### src/rtl/sram_bist_pkg.sv
// Shared definitions for the SRAM BIST master: FSM states, data pattern, Wishbone constants.
package sram_bist_pkg;

    typedef enum logic [2:0] {
        ST_IDLE,
        ST_WR_REQ,
        ST_WR_WAIT,
        ST_RD_REQ,
        ST_RD_WAIT,
        ST_DONE
    } bist_state_e;

    localparam logic [2:0] WB_CTI_CLASSIC = 3'b000;
    localparam logic [1:0] WB_BTE_LINEAR  = 2'b00;
    localparam logic [3:0] WB_SEL_ALL     = 4'b1111;

    // Address-derived test word: complemented index in the upper half, true index in the lower.
    function automatic logic [31:0] bist_pattern(input logic [31:0] seed, input logic [15:0] idx);
        return seed ^ {~idx, idx};
    endfunction

endpackage

### src/rtl/wb_ack_timer.sv
// Per-transaction ack wait counter; expire pulses on the cycle the wait budget runs out.
module wb_ack_timer
    import sram_bist_pkg::*;
#(
    parameter int unsigned TIMEOUT = 255
) (
    input  logic clk,
    input  logic rst_n,
    input  logic clr,
    input  logic ack,
    output logic expire
);

    logic [15:0] count_q, count_d;

    // Count cycles spent waiting; any ack or leaving the wait state restarts from zero.
    always_comb begin
        count_d = count_q;
        if (clr || ack) begin
            count_d = '0;
        end else begin
            count_d = count_q + 16'd1;
        end
    end

    assign expire = !clr && !ack && (count_q == 16'(TIMEOUT - 1));

    // Counter register.
    always_ff @(posedge clk or negedge rst_n) begin
        if (!rst_n) begin
            count_q <= '0;
        end else begin
            count_q <= count_d;
        end
    end

endmodule

### src/rtl/wb_sram_bist.sv
// Wishbone classic master that writes an address pattern over a word range, reads it back and reports errors.
module wb_sram_bist
    import sram_bist_pkg::*;
#(
    parameter int unsigned ADDR_BITS = 22,
    parameter int unsigned BASE_WORD = 0,
    parameter int unsigned WORDS     = 1024,
    parameter logic [31:0] SEED      = 32'hA5A55A5A,
    parameter int unsigned TIMEOUT   = 255
) (
    input  logic        clk,
    input  logic        rst,
    input  logic        start,
    output logic        busy,
    output logic        done,
    output logic        pass,
    output logic        timeout,
    output logic [15:0] err_count,
    output logic [31:0] err_addr,
    output logic [31:0] err_data,
    output logic        wbm_cyc_o,
    output logic        wbm_stb_o,
    output logic [31:0] wbm_addr_o,
    output logic [2:0]  wbm_cti_o,
    output logic [1:0]  wbm_bte_o,
    output logic [3:0]  wbm_sel_o,
    output logic        wbm_we_o,
    output logic [31:0] wbm_data_o,
    input  logic [31:0] wbm_data_i,
    input  logic        wbm_ack_i
);

    localparam int unsigned IW = ADDR_BITS - 2;
    localparam logic [IW-1:0] FIRST_IDX = IW'(BASE_WORD);
    localparam logic [IW-1:0] LAST_IDX  = IW'(BASE_WORD + WORDS - 1);

    bist_state_e   state_q, state_d;
    logic          start_q, start_d;
    logic [IW-1:0] idx_q, idx_d;
    logic [31:0]   wdata_q, wdata_d;
    logic          we_q, we_d;
    logic          cyc_q, cyc_d;
    logic          busy_q, busy_d;
    logic          done_q, done_d;
    logic          pass_q, pass_d;
    logic          timeout_q, timeout_d;
    logic [15:0]   err_count_q, err_count_d;
    logic [31:0]   err_addr_q, err_addr_d;
    logic [31:0]   err_data_q, err_data_d;

    logic          waiting;
    logic          timer_clr;
    logic          ack_expire;
    logic          start_edge;
    logic          accept;
    logic [31:0]   cur_addr;

    assign cur_addr  = 32'({idx_q, 2'b00});
    assign waiting   = (state_q == ST_WR_WAIT) || (state_q == ST_RD_WAIT);
    assign timer_clr = !waiting;

    wb_ack_timer #(
        .TIMEOUT(TIMEOUT)
    ) u_ack_timer (
        .clk   (clk),
        .rst_n (rst),
        .clr   (timer_clr),
        .ack   (wbm_ack_i),
        .expire(ack_expire)
    );

    // Next-state and result logic; busy/done are registered from the state so they lag it by one cycle.
    always_comb begin
        state_d     = state_q;
        start_d     = start;
        idx_d       = idx_q;
        we_d        = we_q;
        cyc_d       = cyc_q;
        done_d      = done_q;
        pass_d      = pass_q;
        timeout_d   = timeout_q;
        err_count_d = err_count_q;
        err_addr_d  = err_addr_q;
        err_data_d  = err_data_q;
        busy_d      = (state_q != ST_IDLE) && (state_q != ST_DONE);
        start_edge  = start && !start_q;
        accept      = start_edge && ((state_q == ST_IDLE) || (state_q == ST_DONE));

        unique case (state_q)
            ST_IDLE, ST_DONE: begin
                if (state_q == ST_DONE) begin
                    done_d = 1'b1;
                    pass_d = !timeout_q && (err_count_q == '0);
                end
                if (accept) begin
                    state_d     = ST_WR_REQ;
                    idx_d       = FIRST_IDX;
                    done_d      = 1'b0;
                    pass_d      = 1'b0;
                    timeout_d   = 1'b0;
                    err_count_d = '0;
                    err_addr_d  = '0;
                    err_data_d  = '0;
                end
            end
            ST_WR_REQ: begin
                cyc_d   = 1'b1;
                we_d    = 1'b1;
                state_d = ST_WR_WAIT;
            end
            ST_WR_WAIT: begin
                if (wbm_ack_i) begin
                    cyc_d = 1'b0;
                    if (idx_q == LAST_IDX) begin
                        idx_d   = FIRST_IDX;
                        state_d = ST_RD_REQ;
                    end else begin
                        idx_d   = idx_q + IW'(1);
                        state_d = ST_WR_REQ;
                    end
                end else if (ack_expire) begin
                    cyc_d     = 1'b0;
                    timeout_d = 1'b1;
                    state_d   = ST_DONE;
                end
            end
            ST_RD_REQ: begin
                cyc_d   = 1'b1;
                we_d    = 1'b0;
                state_d = ST_RD_WAIT;
            end
            ST_RD_WAIT: begin
                if (wbm_ack_i) begin
                    cyc_d = 1'b0;
                    if (wbm_data_i != wdata_q) begin
                        if (err_count_q == '0) begin
                            err_addr_d = cur_addr;
                            err_data_d = wbm_data_i;
                        end
                        if (err_count_q != '1) begin
                            err_count_d = err_count_q + 16'd1;
                        end
                    end
                    if (idx_q == LAST_IDX) begin
                        state_d = ST_DONE;
                    end else begin
                        idx_d   = idx_q + IW'(1);
                        state_d = ST_RD_REQ;
                    end
                end else if (ack_expire) begin
                    cyc_d     = 1'b0;
                    timeout_d = 1'b1;
                    state_d   = ST_DONE;
                end
            end
            default: begin
                state_d = ST_IDLE;
            end
        endcase

        wdata_d = bist_pattern(SEED, 16'(idx_d));
    end

    // State and output registers; reset releases the bus immediately.
    always_ff @(posedge clk or negedge rst) begin
        if (!rst) begin
            state_q     <= ST_IDLE;
            start_q     <= 1'b0;
            idx_q       <= '0;
            wdata_q     <= '0;
            we_q        <= 1'b0;
            cyc_q       <= 1'b0;
            busy_q      <= 1'b0;
            done_q      <= 1'b0;
            pass_q      <= 1'b0;
            timeout_q   <= 1'b0;
            err_count_q <= '0;
            err_addr_q  <= '0;
            err_data_q  <= '0;
        end else begin
            state_q     <= state_d;
            start_q     <= start_d;
            idx_q       <= idx_d;
            wdata_q     <= wdata_d;
            we_q        <= we_d;
            cyc_q       <= cyc_d;
            busy_q      <= busy_d;
            done_q      <= done_d;
            pass_q      <= pass_d;
            timeout_q   <= timeout_d;
            err_count_q <= err_count_d;
            err_addr_q  <= err_addr_d;
            err_data_q  <= err_data_d;
        end
    end

    assign busy       = busy_q;
    assign done       = done_q;
    assign pass       = pass_q;
    assign timeout    = timeout_q;
    assign err_count  = err_count_q;
    assign err_addr   = err_addr_q;
    assign err_data   = err_data_q;
    assign wbm_cyc_o  = cyc_q;
    assign wbm_stb_o  = cyc_q;
    assign wbm_addr_o = cur_addr;
    assign wbm_cti_o  = WB_CTI_CLASSIC;
    assign wbm_bte_o  = WB_BTE_LINEAR;
    assign wbm_sel_o  = WB_SEL_ALL;
    assign wbm_we_o   = we_q;
    assign wbm_data_o = wdata_q;

endmodule

### config.mk
export PLATFORM = ihp-sg13g2
export DESIGN_NAME = wb_sram_bist
export DESIGN_NICKNAME = d
export VERILOG_FILES = /design/src/rtl/sram_bist_pkg.sv /design/src/rtl/wb_ack_timer.sv /design/src/rtl/wb_sram_bist.sv
export SDC_FILE = /design/constraint.sdc
export NUM_CORES = 1
export LEC_CHECK = 0
export BUFFER_PORTS_ARGS = -buffer_cell sg13g2_buf_2
export CAP_MARGIN = 10
export CORE_MARGIN = 20
export CORE_UTILIZATION = 50
export DETAILED_ROUTE_END_ITERATION = 7
export PLACE_DENSITY_LB_ADDON = 0.2
export SKIP_CTS_REPAIR_TIMING = 1
export SKIP_LAST_GASP = 1
export SYNTH_ARGS = -nofsm -noshare
export SYNTH_HDL_FRONTEND = slang
export SYNTH_HIERARCHICAL = 1
export SYNTH_SLANG_ARGS = --single-unit
### constraint.sdc
create_clock -name clk -period 1.8 [get_ports clk]
set_input_delay 0.18 -clock clk [delete_from_list [all_inputs] [get_ports clk]]
set_output_delay 0.18 -clock clk [all_outputs]
set_load 0.02 [all_outputs]
# Word level (Yosys, flattened, before mapping)
# Index checks and enable logic that the tools add are counted.
dict set report word_totals {
  output_inout_bits 160
  wordCells 111
  rom_bits 0
  mem_bits_rw 0
  memories 0
  register_bits 158
  in_bits 36
  latch_bits 0
}
dict set report op_classes {
  eq_ne 20
  shifts 0
  add_sub_neg 3
  n_div 0
  bitwise 2
  order_cmp 0
  reduce_logical 31
  muxes 40
  multipliers 0
}
# cell count
set op_table {}
lappend op_table {{two-way mux 32 bit} 7}
lappend op_table {{one-hot mux 32 bit (2 select lines)} 2}
lappend op_table {{two-way mux 20 bit} 5}
lappend op_table {{two-way mux 16 bit} 5}
lappend op_table {{one-hot mux 20 bit (3 select lines)} 1}
lappend op_table {{adder 16 x 1 -> 16 bit, second input constant} 2}
lappend op_table {{inequality test 32 bit} 1}
lappend op_table {{NOT 16 bit} 2}
lappend op_table {{one-hot mux 16 bit (2 select lines)} 1}
lappend op_table {{adder 20 x 1 -> 20 bit, second input constant} 1}
lappend op_table {{equality test 20 x 10 -> 1 bit, second input constant} 1}
lappend op_table {{equality test 16 x 8 -> 1 bit, second input constant} 1}
lappend op_table {{logical NOT 16 bit} 1}
lappend op_table {{inequality test 16 bit, second input constant} 1}
lappend op_table {{two-way mux 3 bit} 5}
lappend op_table {{one-hot mux 3 bit (5 select lines)} 1}
lappend op_table {{AND reduction 5 bit} 3}
lappend op_table {{inequality test 2 bit, second input constant} 5}
lappend op_table {{nonzero test 2 bit} 5}
lappend op_table {{two-way mux 1 bit} 9}
lappend op_table {{inequality test 2 x 1 -> 1 bit, second input constant} 4}
lappend op_table {{equality test 3 x 2 -> 1 bit, second input constant} 2}
lappend op_table {{equality test 3 bit, second input constant} 2}
lappend op_table {{logical AND 1 bit} 6}
lappend op_table {{12 further kinds} 23}

# Longest topological paths before layout
# Gate-level depths: netlist (run 1).
dict set report depth {
  ltp_word 7
  depth_mapped 15
}

# Cells and area by module
# Netlist (run 1), hierarchy kept.
# mod cells_per_inst n_inst area_per_inst_um2 seq_area_each_um2
set by_module_without_submodules {}
lappend by_module_without_submodules {wb_sram_bist 672 1 11033.0 5192.8}
lappend by_module_without_submodules {wb_ack_timer 92 1 1680.1 783.8}

# Worst setup path after synthesis (run 1)
# No wires, ideal clock.
dict set report synth_timing {
  path_kind {reg-to-reg}
  startpoint {reg state_q[2]}
  endpoint {reg state_q[0]}
  path_stages_with_launch 15
  setup_ns 0.127
  path_slack_ns 0.146
  arrival_ns 1.527
  path_cell_list {dfrbpq_1 buf_4 nand2b_1 a21oi_1 inv_1 buf_1 or2_1 buf_2 nor3_1 and4_1 nor2_1 nand2_1 o21ai_1 or3_1 o21ai_1}
}
dict set report synth_via {
  elab_chain_cells 7
  word_cells_on_any_way 17
  cone_classes {6 x eq/ne; 4 x mux; 7 x reduce/logical}
}
# item line
set synth_lines {}
lappend synth_lines {{from (decl)} wb_sram_bist.sv:37} ;# bist_state_e state_q, state_d;
lappend synth_lines {{from (signal assigned)} wb_sram_bist.sv:181} ;# state_q <= state_d;
lappend synth_lines {{equality test 3 x 2 -> 1 bit / equality test 3 bit (equally long branches)} wb_sram_bist.sv:59} ;# assign waiting = (state_q == ST_WR_WAIT) || (state_q == ST_RD_WAIT);
lappend synth_lines {{logical OR 1 bit (*)} wb_sram_bist.sv:59}
lappend synth_lines {{logical AND 1 bit (*) (2 in a row)} wb_ack_timer.sv:26} ;# assign expire = !clr && !ack && (count_q == 16'(TIMEOUT - 1));
lappend synth_lines {{named net ack_expire} wb_sram_bist.sv:53} ;# logic ack_expire;
lappend synth_lines {{two-way mux 3 bit (*)} --}
lappend synth_lines {{two-way mux 3 bit, on equally long branches} --}
lappend synth_lines {{one-hot mux 3 bit (5 select lines) (*)} wb_sram_bist.sv:89} ;# unique case (state_q)
# The timed path passes the listed nets; every way through them passes the cells marked *.
# A chain may end at the register's enable or synchronous reset.

# Worst setup path in the final report (run 1)
dict set report layout_timing {
  startpoint {reg wdata_q[17] (netlist: wbm_data_o[17])}
  endpoint {reg err_data_q[19] (netlist: err_data[19])}
}
dict set report layout_via {
  elab_chain_cells 3
}
# item line
set layout_lines {}
lappend layout_lines {{from (decl)} wb_sram_bist.sv:40} ;# logic [31:0] wdata_q, wdata_d;
lappend layout_lines {{from (signal assigned)} wb_sram_bist.sv:184} ;# wdata_q <= wdata_d;
lappend layout_lines {{inequality test 32 bit} wb_sram_bist.sv:135} ;# if (wbm_data_i != wdata_q) begin
lappend layout_lines {{inequality test 2 x 1 -> 1 bit (no line)} --}
lappend layout_lines {{AND reduction 5 bit (no line)} --}
lappend layout_lines {{to (signal assigned)} wb_sram_bist.sv:193} ;# err_data_q <= err_data_d;
lappend layout_lines {{to (decl)} wb_sram_bist.sv:49} ;# logic [31:0] err_data_q, err_data_d;
# Every way passes these cells.

==> results of run 1 <==
==> metal layers <==
| metal | global-route usage, % | share of wire [%] | vias up |
|---|---|---|---|
| Metal5 | 0 | 0.087 | - |
| Metal4 | 0.236 | 3.2 | 2 |
| Metal3 | 16.1 | 46 | 151 |
| Metal2 | 23.2 | 50 | 2919 |
| Metal1 | - | - | 3119 |
==> final timing paths <==
kind	end	slack (ns)	cells past startpoint
setup / recovery	err_data[19]	0.06	8
hold / removal	err_data[0]	0.02	2
setup reg to reg	err_data[19]	0.06	8
hold reg to reg	wbm_we_o	0.30	2
max in group asynchronous	err_addr[18]	1.20	3
min in group asynchronous	err_count[11]	0.18	2
==> placed cells by master (no fill, tap or decap), drive strengths merged, types with 3 or more instances in the layout <==
cell type	count
nand3b	3
nor4	18
a21oi	31
nor2	50
nand2	40
or2	11
nand4	22
a21o	4
tiehi	4
nor3	30
tielo	29
a22oi	10
buf	294
nor2b	55
nand3	32
mux2	64
dlygate4sd3	21
and2	27
and3	6
or3	9
o21ai	55
inv	34
xnor2	15
xor2	5
nand2b	10
dfrbpq	122
and4	7
==> critical path: stages, from the launching register on <==
cell and delay, ns:
dfrbpq_1 0.26, xnor2_1 0.15, nand4_1 0.16, nor3_1 0.17, nand4_1 0.21, nand3b_1 0.12
buf_2 0.12, buf_1 0.21, mux2_1 0.21
==> state kept, by name (all words and copies together), names as in the netlist <==
| name | count |
|---|---|
| err_data | 32 |
| err_addr | 20 |
| err_count | 16 |
| u_ack_timer/count_q | 16 |
| wbm_data_o | 16 |
| idx_q | 12 |
| state_q | 3 |
| busy | 1 |
| done | 1 |
| pass | 1 |
| start_q | 1 |
| timeout | 1 |
| wbm_cyc_o | 1 |
| wbm_we_o | 1 |
==> power groups by stage <==
stage                     logic, mW  registers, mW  clock network (mW)
after floorplan                1.36           4.84                   0
after global placement         2.28           4.63                   0
after detailed placement       2.33           4.64                   0
after CTS                      2.34           4.62                3.70
after global routing           2.58           4.66                3.85
final                          2.38           4.62                3.67
==> kinds of logic after synthesis <==
group           count (synthesis)  share of synthesized area (%)
compound gates                101                           7.55
xor+xnor                       20                           2.28
buf+inv                       134                           9.89
flops                         122                           47.0
mux                            64                           9.15
other cells                     2                          0.114
simple gates                  321                           24.0
==> final cells by class <==
type	instances	area (um2)
timing repair buffer	266	2470
clock inverter	6	32.7
tie	33	240
multi-input combinational	506	5460
sequential	122	5980
fill	1215	8780
clock buffer	49	1500
inverter	28	154
==> per-stage QoR <==
stage / hold slack, ns / power [mW] / setup TNS, ns
after floorplan: 0.212 / 6.20 / 0
after global placement: 0.293 / 6.91 / 0
after detailed placement: 0.293 / 6.97 / 0
after CTS: -0.0876 / 10.7 / 0
after global routing: -0.00124 / 11.1 / -0.00661
final: 0.0236 / 10.7 / 0
==> flow_summary.ini, run 1 <==
[floorplan]
die-height_um = 199
die_w_um = 199
dieArea_um2 = 39800
rows = 41
io_pins = 196
tap_cells = 0
core_area_um2 = 24600
initial_core_util_pct = 51.6

[logic_synthesis]
synth-seq-area-share_pct = 47.0
synth_warnings = 4
synth_top_area_cell = dfrbpq_1
netlist_instances = 764
synth_cell_type_count = 40
synth_area_leaders = dfrbpq_1 47%, mux2_1 9.0%, buf_1 4.1%
yosys-top-cells-count = 122 x dfrbpq_1, 72 x buf_1, 63 x mux2_1
synth_area_um2 = 12700
synth_most_common_cell = dfrbpq_1
synth_ff_type = dfrbpq_1
synth-seq-cells = 122
synth_top_area_share_pct = 47.0
synth.avg_cell_area_um2 = 16.6

[clock_tree]
clock_path_buffers = 3
clkLatencyLatePin_ns = 0.38
numCtsBuffers = 49
cts-htree-levels = 5
cts-root-buf = buf_8
cts.sinks = 122
clk_pin_slew_worst_paths_ns = 0.03
cts_tree = done

[placement]
port_buffers = 162
place_inst = 930
pre_cts_ws_ns = 0.123
gp_congestion = 0.563
dp_hpwl_mm = 23.4
place_area_um2 = 13900

[final_layout]
diodes = 0
area_growth_pct = 24.6
finalInstanceArea_um2 = 15800
fin_util_pct = 64.3
fin_nets = 1042
instances_no_fill = 1010
drive_above_1_share_pct = 23.7

[route]
wl_metal3_mm = 13.9
first_iter_violations = 343
first_pass_iters = 5
via_per_inst = 6.13
wl_mm = 30.0
metal4_wirelength_um = 944
drcViolationCount = 0
post_drt_wl_per_cell_um = 29.7
num_vias = 6191
wl_metal2_mm = 15.1
ant_nets = 0

[timing]
drv_fanout = 1
finalHoldViolCount = 0
fin_crit_ns = 1.74
timing.final.crit_share_pct = 96.5
layout_setup_ws_ns = 0.0635
setup_violations = 0
fmax_ghz = 0.576
relSlewSlack_pct = 88.9
worst_slew_pin_slew_ns = 0.278
fin_skew_ns = 0.0184
slew_violations = 0

[pwr]
swShare_pct = 24.8
power.switching_mw = 2.65
pwr-share-clk_pct = 34.4
power_density_nw_per_um2 = 674
p_int_mw = 8.03
seq_power_share_pct = 43.3
vdd_drop_max_v = 0.0112
p_leak_nw = 667
p_comb_share_pct = 22.3

[min_path]
hp-start = wbm_data_i[0]
min-delay-path-class = primary input to flop

[global_routing]
grt_usage_pct = 9.70
first_global_vias = 6190
antenna_found_initial = 0
grt_pass1_wl_mm = 44.1
grt_remaining_overflow = 0
grt_start_max_net_pins = 17

[flow_run]
drv_cap = 0

[critical_path]
critical_path_arrival_ns = 1.99
path_max_fanout = 8
path_class = flop to flop
worst_setup_path_end_kind = flop
critPathLaunchType = flop
cp.required_ns = 2.05
crit_start = wbm_data_o[17]
r2r-start = wbm_data_o[17]

[outcome]
violations = max-fanout violations
status = finished, violations left
Power figures use the tool's default switching activity.
==> inputs of run 2 (changes only) <==
--- a/config.mk
+++ b/config.mk
@@ -5,11 +5,12 @@
 export SDC_FILE = /design/constraint.sdc
 export NUM_CORES = 1
 export LEC_CHECK = 0
-export BUFFER_PORTS_ARGS = -buffer_cell sg13g2_buf_2
+export BUFFER_PORTS_ARGS = -buffer_cell sg13g2_buf_4
 export CAP_MARGIN = 10
 export CORE_MARGIN = 20
 export CORE_UTILIZATION = 50
 export DETAILED_ROUTE_END_ITERATION = 7
+export GPL_TIMING_DRIVEN = 0
 export PLACE_DENSITY_LB_ADDON = 0.2
 export SKIP_CTS_REPAIR_TIMING = 1
 export SKIP_LAST_GASP = 1
==> flow_summary.ini, run 2 (synthesized netlist as in run 1, its figures left out) <==
[route]
drcViolationCount = 0
first_iter_violations = 448
via_per_inst = 5.97
wl_mm = 33.9
ant_nets = 0
first_pass_iters = 4
num_vias = 6732
post_drt_wl_per_cell_um = 30.0

[timing]
fin_skew_ns = 0.0149
setup_violations = 0
worst_slew_pin_slew_ns = 0.316
slew_violations = 0
timing.final.crit_share_pct = 98.1
fin_crit_ns = 1.77
setup_tns_ns = 0
finalHoldViolCount = 0
rsz0062_at_grt = true
relSlewSlack_pct = 87.4
hold_ws_ns = 0.0244
drv_fanout = 1
layout_setup_ws_ns = 0.0342
fmax_ghz = 0.566

[pwr]
p_total_mw = 11.6
vdd_drop_max_v = 0.0120
p_leak_nw = 580
power_density_nw_per_um2 = 629

[placement]
place_area_um2 = 15700
dp_hpwl_mm = 24.9
gp_congestion = 0.559
place_inst = 1012
pre_cts_ws_ns = -0.639
port_buffers = 162

[floorplan]
die_w_um = 199
tap_cells = 0
rows = 41
initial_core_util_pct = 51.6
die-height_um = 199
io_pins = 196
core_area_um2 = 24600
dieArea_um2 = 39800

[final_layout]
instances_no_fill = 1127
fin_util_pct = 74.5
final_cell_mix = 169 x buf_4, 146 x buf_1, 120 x dfrbpq_1
finalInstanceArea_um2 = 18400
drive_above_1_share_pct = 26.1
diodes = 0
final_common_cell = buf_4
largest_register_ffs = 32
fin_nets = 1159
area_growth_pct = 44.4

[clock_tree]
numCtsBuffers = 49
clock_path_buffers = 3
cts-root-buf = buf_8
clkLatencyLatePin_ns = 0.38
cts.sinks = 122
cts_tree = done
clk_pin_slew_worst_paths_ns = 0.02
cts-htree-levels = 5

[min_path]
min-delay-path-class = primary input to flop

[critical_path]
crit_path_max_incr_delay_ns = 0.25
path_class = flop to flop
worst_setup_path_end_kind = flop
crit_family = buffers and inverters
r2r_end = err_data[29]
critPathLaunchType = flop
path_cells = buf_8, xnor2_1, nand4_1, nor3_2, nand4_1, buf_4, nand3b_1, buf_8, buf_16, buf_16, mux2_1
reg2reg_slack_ns = 0.03
r2r-start = wbm_data_o[23]
critical_path_arrival_ns = 2.01
cp.required_ns = 2.05
cp_num_buf_inv = 5
crit_start = wbm_data_o[23]
path_max_fanout = 8
cp.depth = 11
cp_slowest_cell = dfrbpq_1
crit_end = err_data[29]
r2r_cells = 11

[outcome]
status = finished, violations left
violations = max-fanout violations

[global_routing]
grt_pass1_wl_mm = 47.0
grt_usage_pct = 10.5
first_global_vias = 6458
grt_start_max_net_pins = 17
antenna_found_initial = 0
grt_remaining_overflow = 0

[flow_run]
drv_cap = 0
run 2: changes by cell type in the layout (fill, tap and decap cells not counted), moves of 6 or more:
cell,before,now
buf_2,167,16
buf_16,16,26
buf_1,74,146
dlygate4sd3_1,21,27
buf_8,35,48
buf_4,2,169
run 2: final cells by class:
type,instances,area [um2]
buffer,102,1130
clock buffer,49,1500
clock inverter,6,32.7
fill,989,6270
inverter,28,158
multi-input combinational,506,5530
sequential,122,5980
tie,33,240
timing repair buffer,281,3770
run 2: power by group:
group | total [mW] | internal (mW) | switching (mW)
combinational | 3.20 | 1.60 | 1.59
sequential | 4.64 | 4.39 | 0.247
clock | 3.72 | 2.64 | 1.07
total | 11.6 | 8.64 | 2.92
run 2: per-layer routing:
layer / vias to the layer above / track usage, % / wire [um]
Metal2: 3094 / 25.8 / 17000
Metal1: 3364 / - / -
Metal4: 8 / 0.304 / 2080
Metal5: - / 0 / 22
Metal3: 266 / 17.0 / 14800
run 2: how the worst min path moves through the flow:
stage / end / startpoint / slack (ns) / depth (start not counted)
after detailed placement: start_q / start / 0.28 / 1
after floorplan: start_q / start / 0.21 / 0
after global placement: start_q / start / 0.28 / 1
final: err_data[3] / wbm_data_i[3] / 0.02 / 2
after global routing: err_data[0] / wbm_data_i[0] / 0.005 / 2
after CTS: start_q / start / -0.10 / 1
run 2: worst register-to-register path, delay by kind of cell (launching register included):
kind                   cells  stage delay (ns)
buffers and inverters      5             0.53
AND/OR/NAND/NOR            4             0.53
flip-flops                 1             0.25
multiplexers               1             0.18
XOR/XNOR                   1             0.16
